<file path="config.mk">
export PLATFORM = asap7
export DESIGN_NAME = latch_writer
export DESIGN_NICKNAME = d
export VERILOG_FILES = /design/src/rtl/latch_writer.sv
export SDC_FILE = /design/constraint.sdc
export NUM_CORES = 1
export LEC_CHECK = 0
export ABC_AREA = 1
export BUFFER_PORTS_ARGS = -buffer_cell BUFx2_ASAP7_75t_R
export CAP_MARGIN = 20
export CELL_PAD_IN_SITES_DETAIL_PLACEMENT = 0
export CELL_PAD_IN_SITES_GLOBAL_PLACEMENT = 1
export CORE_ASPECT_RATIO = 1.75
export CORE_MARGIN = 1.2
export CORE_UTILIZATION = 35
export CORNER = BC
export DETAILED_ROUTE_END_ITERATION = 8
export HOLD_SLACK_MARGIN = 2.0
export PLACE_DENSITY = 0.69
export SLEW_MARGIN = 20
export SYNTH_ARGS = -nofsm -noshare
export SYNTH_HDL_FRONTEND = slang
export SYNTH_SLANG_ARGS = --single-unit
</file>
<file path="constraint.sdc">
# times in ps, capacitances in fF
create_clock -name clk_i -period 360 [get_ports clk_i]
set_input_delay 72 -clock clk_i [delete_from_list [all_inputs] [get_ports clk_i]]
set_output_delay 72 -clock clk_i [all_outputs]
set_load 0.5 [all_outputs]
</file>
<file path="src/rtl/latch_writer.sv">
// Write/clear sequencer for a transparent-latch bank: setup/pulse/hold timing, then readback check.
// Write takes SETUP+PULSE+HOLD+1 cycles to done, clear PULSE+HOLD+1; wr_ready_o is low while busy and requests are dropped.
module latch_writer #(
  parameter int WIDTH     = 8,
  parameter int SETUP_CYC = 1,
  parameter int PULSE_CYC = 2,
  parameter int HOLD_CYC  = 1
) (
  input  logic             clk_i,
  input  logic             rst_ni,
  input  logic             wr_valid_i,
  output logic             wr_ready_o,
  input  logic [WIDTH-1:0] wr_data_i,
  input  logic             clr_req_i,
  output logic [WIDTH-1:0] lat_d_o,
  output logic             lat_en_o,
  output logic             lat_clr_o,
  input  logic [WIDTH-1:0] lat_q_i,
  output logic             done_o,
  output logic             err_o
);

  localparam int MAX_SP  = (SETUP_CYC > PULSE_CYC) ? SETUP_CYC : PULSE_CYC;
  localparam int MAX_LEN = (MAX_SP > HOLD_CYC) ? MAX_SP : HOLD_CYC;
  localparam int CW      = $clog2(MAX_LEN) + 1;

  localparam logic [CW-1:0] SETUP_LD = CW'(SETUP_CYC - 1);
  localparam logic [CW-1:0] PULSE_LD = CW'(PULSE_CYC - 1);
  localparam logic [CW-1:0] HOLD_LD  = CW'(HOLD_CYC - 1);

  typedef enum logic [2:0] {
    S_IDLE  = 3'd0,
    S_SETUP = 3'd1,
    S_PULSE = 3'd2,
    S_HOLD  = 3'd3,
    S_CHECK = 3'd4
  } state_e;

  typedef enum logic {
    M_WR  = 1'b0,
    M_CLR = 1'b1
  } mode_e;

  state_e           state_q, state_d;
  mode_e            mode_q, mode_d;
  logic [CW-1:0]    cnt_q, cnt_d;
  logic [WIDTH-1:0] exp_q, exp_d;
  logic [WIDTH-1:0] lat_d_q, lat_d_d;
  logic             lat_en_q, lat_en_d;
  logic             lat_clr_q, lat_clr_d;
  logic             done_q, done_d;
  logic             err_q, err_d;
  logic             ready_q, ready_d;
  logic             cnt_zero;

  assign cnt_zero = (cnt_q == '0);

  always_comb begin
    state_d = state_q;
    mode_d  = mode_q;
    cnt_d   = cnt_q;
    exp_d   = exp_q;
    lat_d_d = lat_d_q;
    done_d  = 1'b0;
    err_d   = 1'b0;

    unique case (state_q)
      S_IDLE: begin
        // Clear wins over write; lat_d keeps its old value during a clear.
        if (clr_req_i) begin
          mode_d  = M_CLR;
          exp_d   = '0;
          cnt_d   = PULSE_LD;
          state_d = S_PULSE;
        end else if (wr_valid_i) begin
          mode_d  = M_WR;
          exp_d   = wr_data_i;
          lat_d_d = wr_data_i;
          cnt_d   = SETUP_LD;
          state_d = S_SETUP;
        end
      end
      S_SETUP: begin
        if (cnt_zero) begin
          cnt_d   = PULSE_LD;
          state_d = S_PULSE;
        end else begin
          cnt_d = cnt_q - CW'(1);
        end
      end
      S_PULSE: begin
        if (cnt_zero) begin
          cnt_d   = HOLD_LD;
          state_d = S_HOLD;
        end else begin
          cnt_d = cnt_q - CW'(1);
        end
      end
      S_HOLD: begin
        if (cnt_zero) begin
          cnt_d   = '0;
          state_d = S_CHECK;
        end else begin
          cnt_d = cnt_q - CW'(1);
        end
      end
      S_CHECK: begin
        done_d  = 1'b1;
        err_d   = (lat_q_i != exp_q);
        cnt_d   = '0;
        state_d = S_IDLE;
      end
      default: begin
        cnt_d   = '0;
        state_d = S_IDLE;
      end
    endcase
  end

  // Pulse outputs are decoded from the next state so they are registered yet aligned with it.
  always_comb begin
    ready_d   = (state_d == S_IDLE);
    lat_en_d  = (state_d == S_PULSE) && (mode_d == M_WR);
    lat_clr_d = (state_d == S_PULSE) && (mode_d == M_CLR);
  end

  always_ff @(posedge clk_i) begin
    if (!rst_ni) begin
      state_q   <= S_IDLE;
      mode_q    <= M_WR;
      cnt_q     <= '0;
      exp_q     <= '0;
      lat_d_q   <= '0;
      lat_en_q  <= 1'b0;
      lat_clr_q <= 1'b0;
      done_q    <= 1'b0;
      err_q     <= 1'b0;
      ready_q   <= 1'b1;
    end else begin
      state_q   <= state_d;
      mode_q    <= mode_d;
      cnt_q     <= cnt_d;
      exp_q     <= exp_d;
      lat_d_q   <= lat_d_d;
      lat_en_q  <= lat_en_d;
      lat_clr_q <= lat_clr_d;
      done_q    <= done_d;
      err_q     <= err_d;
      ready_q   <= ready_d;
    end
  end

  assign wr_ready_o = ready_q;
  assign lat_d_o    = lat_d_q;
  assign lat_en_o   = lat_en_q;
  assign lat_clr_o  = lat_clr_q;
  assign done_o     = done_q;
  assign err_o      = err_q;

  a_en_clr_exclusive: assert property (@(posedge clk_i) disable iff (!rst_ni)
    !(lat_en_q && lat_clr_q));
  a_d_stable_in_pulse: assert property (@(posedge clk_i) disable iff (!rst_ni)
    lat_en_q |=> $stable(lat_d_q));

endmodule

</file>
==> results.sh, run 1 <==
export IMPL_path_class="reg2reg"
export IMPL_rsz0062_at_grt="no"
export IMPL_die_area_um2=101.3
export IMPL_clkLatencyLatePin_ps=38
export IMPL_drt_iter0_drc=5
export IMPL_detail_route_first_pass_iterations=3
export IMPL_slew_headroom_pct=79.23
export IMPL_clkSlewWorstSetupHoldPaths_ps=34
export IMPL_area_growth_synth_to_final_pct=22.54
export IMPL_finalHoldViolations=0
export IMPL_cts_root_buf="BUFx2"
export IMPL_grtUsagem4_pct=1.769
export IMPL_finalCriticalPeriod_ps=198.8
export IMPL_track_usage_pct=4.437
export IMPL_grt_use_m2_pct=7.456
export IMPL_required_ps=397
export IMPL_final_nets=209
export IMPL_post_route_period_util_pct=55.23
export IMPL_max_cap_violations=0
export IMPL_dp_hpwl_um=291.8
export IMPL_clock_sinks=27
export IMPL_clock_fmax_mhz=5029
export IMPL_drive_above_1_share_pct=32.45
export IMPL_synth_top_cell_by_area="DFFHQNx1"
export IMPL_busiest_layer="M3"
export IMPL_skew_ps=3.221
export IMPL_grt_pass1_vias=1270
export IMPL_clockBufferDepth=2
export IMPL_ys_flop_type="DFFHQNx1"
export IMPL_grt_pass1_wl_um=567
export IMPL_viasPerCell=4.523
export IMPL_synth_warnings=1
export IMPL_path_max_fanout=11
export IMPL_coreArea_um2=55.11
export IMPL_post_cts_resized=0
export IMPL_slew_violations=0
export IMPL_synthArstFlopShare_pct=0
export IMPL_path_cells="NAND2x2 > NOR2x2 > NAND3x2 > INVx2 > NAND2x1 > AOI21x1"
export IMPL_worstSetupStartpointType="flop"
export IMPL_fin_tns_setup_ps=0
export IMPL_n_antenna_cell=0
export IMPL_grtUsagem3_pct=10.33
export IMPL_cts_tree="done"
export IMPL_final_core_util_pct=44.87
export IMPL_cpPeakStageDelay_ps=58
export IMPL_tightest_slew_ps=66.48
export IMPL_yosys_area_top_type_share_pct=39.02
export IMPL_seq_area_frac_synth_pct=39.02
export IMPL_cp_arrival_ps=235
export IMPL_die_w_um=8.139
export IMPL_num_vias=1176
export IMPL_cts_buffers=3
export IMPL_powerDensity_nw_per_um2=12690
export IMPL_place_congestion=0.4520
export IMPL_ys_ff_latch=27
export IMPL_synthTopCellsByCount="NAND2x1, INVx1, DFFHQNx1, AOI21x1, XOR2x2"
export IMPL_synth_fp_nets=174
export IMPL_rows=36
export IMPL_die_h_um=12.44
export IMPL_start_util_pct=36.61
export IMPL_syn_area_um2=20.18
export IMPL_drt_wl_total_um=344
export IMPL_avgSynthCellArea_um2=0.1310
export IMPL_grt_max_degree=21
export IMPL_wl_per_cell_um=1.323
export IMPL_hold_path_class="in2reg"
export IMPL_p_leak_nw=14.51
export IMPL_ff2ff_setup_slack_ps=161
export IMPL_peakVddDrop_v=0.004907
export IMPL_portBuffers=32
export IMPL_synthCells=154
export IMPL_post_cts_repair_setup_buffers=0
export IMPL_route_detailed_drc=0
export IMPL_crit_path_end_kind="flop"
export IMPL_htreeDepth=1
export IMPL_synth_cell_types=25
export IMPL_ant_nets=0
export IMPL_ios=33
export IMPL_synth_area_leaders="DFFHQNx1, NAND2x1, AOI21x1"
export IMPL_finalSetupViolCount=0
export IMPL_worst_path_max_delay_cell="DFFHQNx1"
export IMPL_grt_overflow=0
export IMPL_synth_most_common_cell="NAND2x1"
export IMPL_ctsHoldBuffers=0
export IMPL_status="finished, final reports clean"
-- critical path, delay by kind of cell, from the launching register on --
family / cells / cell delay [ps]
simple gates: 4 / 97
flops: 1 / 58
buf+inv: 1 / 27
compound gates: 1 / 10
-- final cells by class --
| type | instances | area [µm²] |
|---|---|---|
| Fill cell | 316 | 30.38 |
| Multi-Input combinational cell | 90 | 10.31 |
| Sequential cell | 27 | 7.873 |
| Timing Repair Buffer | 33 | 2.420 |
| Tap cell | 72 | 2.100 |
| Inverter | 34 | 1.575 |
| Clock buffer | 4 | 0.4520 |
-- worst paths after layout --
path / depth (start not counted) / to / start
max: 6 / exp_q[0] / state_q[1]
min reg2reg: 3 / lat_d_o[5] / lat_d_o[5]
min: 2 / cnt_q[1] / rst_ni
max reg2reg: 6 / exp_q[0] / state_q[1]
-- metal layers --
metal,wire length (µm),up-vias,share of wire (%)
M1,-,529,-
M3,188,45,55
M6,0,0,0
M4,23,21,6.7
M2,113,581,33
M7,0,-,0
M5,19,0,5.5
-- report_power, final --
group	leakage [nW]	internal, mW	switching [mW]	total, mW
registers	4.40	0.131	0.00920	0.141
logic	9.75	0.0430	0.0643	0.107
clock network	0.359	0.0305	0.0353	0.0658
total	14.5	0.205	0.109	0.314
-- flip-flops by register name, indices dropped and copies added (netlist names) --
register    cells
exp_q           8
lat_d_o         8
state_q         3
cnt_q           2
done_o          1
err_o           1
lat_clr_o       1
lat_en_o        1
mode_q          1
wr_ready_o      1
-- layout by cell type (no fill, tap or decap), types with 3 or more instances in the layout --
cell type and instances:
NAND2x1 36, BUFx2 35, INVx1 31, DFFHQNx1 27, AOI21x1 19, XOR2x2 8
NAND2x2 3, NOR2x2 3, NOR2x1 3
-- through the flow --
step | cell area, µm² | setup WS [ps] | instances | hold slack (ps) | total power, mW
floorplan | 20.18 | 190.9 | 154 | 46.89 | 0.2357
global placement | 24.28 | 153.3 | 256 | 48.87 | 0.2522
detailed placement | 24.28 | 151.1 | 256 | 48.79 | 0.2535
CTS | 24.73 | 160.3 | 260 | 45.69 | 0.3165
global route | 24.73 | 149.0 | 260 | 44.47 | 0.3249
finish | 24.73 | 161.2 | 260 | 46.41 | 0.3137
-- kinds of logic (layout without fill, tap and decap cells) --
family                 count (synthesis)  count (layout)  share of synthesized area, %
XOR/XNOR                               8               8                         6.358
buffers and inverters                 37              71                         9.899
AO/OA/AOI/OAI                         25              25                         14.31
AND/OR/NAND/NOR                       57              57                         30.42
flip-flops                            27              27                         39.02
No activity file was read; power rests on OpenSTA's default activity.
==> inputs of run 2 (changes only) <==
- ABC_AREA: 1 -> 0
- PLACE_DENSITY: 0.69 -> 0.71
- clock period: 360 -> 170 ps (I/O delays scaled with it)
==> run 2 against run 1 <==
- synthesized cell count decreased by 7.1%
- cell count decreased by 5.0%
- via count rose by 4.6%
- count of clock-buffer cells in the layout unchanged
- final area down 4.7%
- non-clock buffer count rose by 7
- critical path depth shrank 1
- maximum frequency up 24%
- combinational power grew 50%
- worst hold slack got worse by 31 ps
- flip-flop and latch count unchanged
- register-to-register slack worse by 150 ps
==> results.sh, run 2 <==
export IMPL_start_util_pct=37.00
export IMPL_grt_max_degree=15
export IMPL_synthTopCellsByCount="DFFHQNx1, INVx1, AND2x2, NAND2x1, OA211x2"
export IMPL_path_cells="NAND3x2 > OR3x1 > BUFx3 > AND2x2 > OA21x2"
export IMPL_nFillCells=275
export IMPL_post_cts_repair_setup_buffers=0
export IMPL_synth_top_cell_by_area="DFFHQNx1"
export IMPL_place_congestion=0.5022
export IMPL_cp_arrival_ps=190
export IMPL_dp_hpwl_um=286.2
export IMPL_ys_flop_type="DFFHQNx1"
export IMPL_syn_area_um2=19.45
export IMPL_grtUsagem4_pct=1.225
export IMPL_drt_iter0_drc=11
export IMPL_drive_above_1_share_pct=46.33
export IMPL_final_nets=198
export IMPL_fin_tns_setup_ps=0
export IMPL_htreeDepth=1
export IMPL_coreArea_um2=52.56
export IMPL_post_cts_resized=0
export IMPL_mostFrequentLayoutCell="BUFx2"
export IMPL_slew_violations=0
export IMPL_ios=33
export IMPL_synth_area_leaders="DFFHQNx1, XNOR2x2, INVx1"
export IMPL_p_leak_nw=13.60
export IMPL_area_growth_synth_to_final_pct=21.21
export IMPL_die_area_um2=98.52
export IMPL_wl_per_cell_um=1.389
export IMPL_grtUsagem3_pct=9.799
export IMPL_yosys_area_top_type_share_pct=40.48
export IMPL_cpPeakStageDelay_ps=54
export IMPL_max_cap_violations=0
export IMPL_clock_sinks=27
export IMPL_ys_ff_latch=27
export IMPL_track_usage_pct=4.328
export IMPL_clkLatencyLatePin_ps=37
export IMPL_viasPerCell=4.980
export IMPL_final_area_um2=23.58
export IMPL_busiest_layer="M3"
export IMPL_skew_ps=2.774
export IMPL_rsz0062_at_grt="no"
export IMPL_num_vias=1230
export IMPL_grt_pass1_wl_um=568
export IMPL_post_route_period_util_pct=94.57
export IMPL_final_core_util_pct=44.85
export IMPL_synthCells=143
export IMPL_worst_path_max_delay_cell="DFFHQNx1"
export IMPL_clock_fmax_mhz=6220
export IMPL_synth_cell_types=26
export IMPL_critPathTopFamily="simple AND/OR/NAND/NOR gates"
export IMPL_hold_path_class="in2reg"
export IMPL_detail_route_first_pass_iterations=3
export IMPL_cts_tree="done"
export IMPL_die_h_um=12.26
export IMPL_synthArstFlopShare_pct=0
export IMPL_crit_path_end_kind="flop"
export IMPL_worstSetupStartpointType="flop"
export IMPL_required_ps=200
export IMPL_finalHoldViolations=0
export IMPL_route_detailed_drc=0
export IMPL_crit_buf_inv=1
export IMPL_ff2ff_setup_slack_ps=9
export IMPL_synth_fp_nets=163
export IMPL_crit_start="state_q[0]"
export IMPL_slew_headroom_pct=87.70
export IMPL_finalCriticalPeriod_ps=160.8
export IMPL_dpl_cell_area_um2=23.28
export IMPL_tightest_slew_ps=39.34
export IMPL_min_delay_start="wr_data_i[6]"
export IMPL_finalSetupViolCount=0
export IMPL_grt_pass1_vias=1274
export IMPL_ant_nets=0
export IMPL_r2r_start="state_q[0]"
export IMPL_cts_root_buf="BUFx2"
export IMPL_clockBufferDepth=2
export IMPL_portBuffers=32
export IMPL_powerDensity_nw_per_um2=23290
export IMPL_final_cell_mix="BUFx2, INVx1, DFFHQNx1, AND2x2, NAND2x1"
export IMPL_path_class="reg2reg"
export IMPL_drt_wl_total_um=343
export IMPL_power_mw=0.5490
export IMPL_rows=35
export IMPL_n_antenna_cell=0
export IMPL_status="finished, final reports clean"
export IMPL_seq_area_frac_synth_pct=40.48
export IMPL_grt_use_m2_pct=8.294
export IMPL_peakVddDrop_v=0.008717
export IMPL_clkSlewWorstSetupHoldPaths_ps=33
export IMPL_grt_overflow=0
export IMPL_ctsHoldBuffers=0
export IMPL_die_w_um=8.035
export IMPL_cts_buffers=3
export IMPL_path_max_fanout=6
export IMPL_synth_warnings=1
export IMPL_avgSynthCellArea_um2=0.1360
[run 2: changes by cell type after synthesis, moves of 8 or more]
cell and delta:
NAND2x1 -26, AOI21x1 -15, AND2x2 +10, OA211x2 +9, XNOR2x2 +8, XOR2x2 -8
[run 2: path summary, 6_finish.rpt]
check               end  depth (start not counted)
max          lat_d_o[3]                          5
min          lat_d_o[6]                          2
max reg2reg  lat_d_o[3]                          5
min reg2reg    lat_en_o                          3
[run 2: stage by stage]
stage	hold slack, ps	cells	setup WS, ps
after detailed placement	49.88	243	9.068
after CTS	14.91	247	9.874
after floorplan	36.65	143	10.38
final	15.38	247	9.239
after global routing	13.39	247	4.894
after global placement	48.91	243	10.87
[run 2: logic make-up after synthesis]
group	share of synthesized area, %
and+or+nand+nor	17.62
xor gates and xnor gates	6.597
DFF	40.48
buffers and inverters	12.74
AOI/OAI and AO/OA	22.56
[run 2: layout make-up]
type / instances / area [µm²] / share of cell area (%)
Sequential cell: 27 / 7.873 / 33.40
Multi-Input combinational cell: 79 / 9.098 / 38.59
Clock buffer: 4 / 0.2916 / 1.237
Inverter: 27 / 1.181 / 5.009
Tap cell: 70 / 2.041 / 8.658
Timing Repair Buffer: 40 / 3.091 / 13.11
[run 2: power by group]
part           total [mW]  switching (mW)  internal [mW]
Clock               0.104          0.0717         0.0318
Sequential          0.285          0.0169          0.268
Combinational       0.160          0.0757         0.0846
Total               0.549           0.164          0.385
[run 2: layer usage]
metal / share of wire (%) / vias to the layer above / wire [µm]
M1: - / 533 / -
M2: 36 / 621 / 124
M3: 54 / 59 / 184
M4: 5.5 / 17 / 19
M5: 4.1 / 0 / 14
M6: 0 / 0 / 0
M7: 0 / - / 0
==> inputs of run 3 (changes only) <==
- BUFFER_PORTS_ARGS: -buffer_cell BUFx2_ASAP7_75t_R -> -buffer_cell BUFx3_ASAP7_75t_R
==> run 3 against run 2 <==
- cell count fell by 0.40%
- register-to-register slack improved by 2 ps
- largest cell class unchanged
- worst hold slack got worse by 3.4 ps
==> results.sh, run 3 (synthesis gave the netlist of run 2 again) <==
export IMPL_status="finished, final reports clean"
export IMPL_start_util_pct=37.00
export IMPL_rsz0062_at_grt="no"
export IMPL_crit_buf_inv=1
export IMPL_drt_iter0_drc=24
export IMPL_final_area_um2=23.95
export IMPL_grt_pass1_vias=1343
export IMPL_max_cap_violations=0
export IMPL_die_area_um2=98.52
export IMPL_worstSetupStartpointType="flop"
export IMPL_portBuffers=32
export IMPL_grt_overflow=0
export IMPL_post_cts_repair_setup_buffers=0
export IMPL_fin_tns_setup_ps=0
export IMPL_area_growth_synth_to_final_pct=23.16
export IMPL_path_cells="BUFx3 > OR2x2 > OAI21x1 > AOI211x1 > AND4x1"
export IMPL_slew_violations=0
export IMPL_cpPeakStageDelay_ps=55
export IMPL_hold_ws_ps=11.94
export IMPL_power_mw=0.5536
export IMPL_place_congestion=0.5086
export IMPL_clockBufferDepth=2
export IMPL_slew_headroom_pct=87.77
export IMPL_path_class="reg2reg"
export IMPL_peakVddDrop_v=0.007178
export IMPL_post_cts_resized=0
export IMPL_grt_max_degree=15
export IMPL_viasPerCell=5.248
export IMPL_critPathTopFamily="flip-flops"
export IMPL_cts_buffers=3
export IMPL_clock_fmax_mhz=6279
export IMPL_ios=33
export IMPL_grt_pass1_wl_um=592
export IMPL_clkLatencyLatePin_ps=37
export IMPL_post_route_period_util_pct=93.68
export IMPL_ant_nets=0
export IMPL_crit_path_end_kind="flop"
export IMPL_ff2ff_path_depth=5
export IMPL_drt_wl_total_um=344
export IMPL_cp_arrival_ps=190
export IMPL_finalHoldViolations=0
export IMPL_nFillCells=280
export IMPL_final_core_util_pct=45.58
export IMPL_htreeDepth=1
export IMPL_coreArea_um2=52.56
export IMPL_finalSetupViolCount=0
export IMPL_mostFrequentLayoutCell="BUFx3"
export IMPL_required_ps=201
export IMPL_dp_hpwl_um=287
export IMPL_clock_sinks=27
export IMPL_crit_start="state_q[1]"
export IMPL_finalCriticalPeriod_ps=159.3
export IMPL_dpl_cell_area_um2=23.66
export IMPL_detail_route_first_pass_iterations=2
export IMPL_ff2ff_setup_slack_ps=11
export IMPL_final_nets=197
export IMPL_hold_path_class="in2reg"
export IMPL_drive_above_1_share_pct=46.02
export IMPL_n_antenna_cell=0
export IMPL_clkSlewWorstSetupHoldPaths_ps=32
export IMPL_num_vias=1291
export IMPL_worst_path_max_delay_cell="DFFHQNx1"
export IMPL_ctsHoldBuffers=0
export IMPL_final_cell_mix="BUFx3, INVx1, DFFHQNx1, AND2x2, NAND2x1"
export IMPL_track_usage_pct=4.439
export IMPL_skew_ps=3.714
export IMPL_cp_depth=5
export IMPL_cts_root_buf="BUFx2"
export IMPL_rr_endpoint="lat_en_o"
export IMPL_tightest_slew_ps=39.14
export IMPL_critPathCapture="lat_en_o"
export IMPL_cts_tree="done"
export IMPL_wl_per_cell_um=1.398
export IMPL_rows=35
export IMPL_powerDensity_nw_per_um2=23110
export IMPL_path_max_fanout=7
export IMPL_die_w_um=8.035
export IMPL_r2r_start="state_q[1]"
export IMPL_route_detailed_drc=0
export IMPL_p_leak_nw=14.32
export IMPL_die_h_um=12.26
## run 3: metrics by stage
stage	worst slack, ps	instances
after floorplan	10.38	143
after global placement	12.36	242
after detailed placement	9.983	242
after CTS	11.41	246
after global routing	6.160	246
final	10.75	246
## run 3: metal layers
| metal | vias up | routed length [µm] | track usage [%] |
|---|---|---|---|
| M7 | - | 0 | 0 |
| M6 | 0 | 0 | 0 |
| M5 | 0 | 16 | 1.739 |
| M4 | 21 | 26 | 1.388 |
| M3 | 76 | 178 | 9.799 |
| M2 | 663 | 122 | 8.496 |
| M1 | 531 | - | - |
## run 3: how the worst min path moves through the flow
stage,start,end,slack (ps),cells after the start
floorplan,rst_ni,done_o,37,1
global placement,cnt_q[1],cnt_q[1],49,2
detailed placement,cnt_q[1],cnt_q[1],50,2
CTS,rst_ni,cnt_q[1],12,2
global route,rst_ni,cnt_q[1],10,2
finish,rst_ni,cnt_q[1],12,2
## run 3: area by class of cell
cell class              instances  area, µm²  area share, %
flip-flops and latches         27      7.873          32.87
multi-input cells              79      9.098          37.98
inverters                      27      1.181          4.930
repair buffers                 39      3.470          14.49
well taps                      70      2.041          8.521
clock buffers                   4     0.2916          1.217
## run 3: power breakdown
part	switching, mW	leakage, nW	total [mW]	internal (mW)
logic	0.0766	9.76	0.168	0.0912
clock network	0.0694	0.174	0.101	0.0317
registers	0.0164	4.39	0.285	0.268
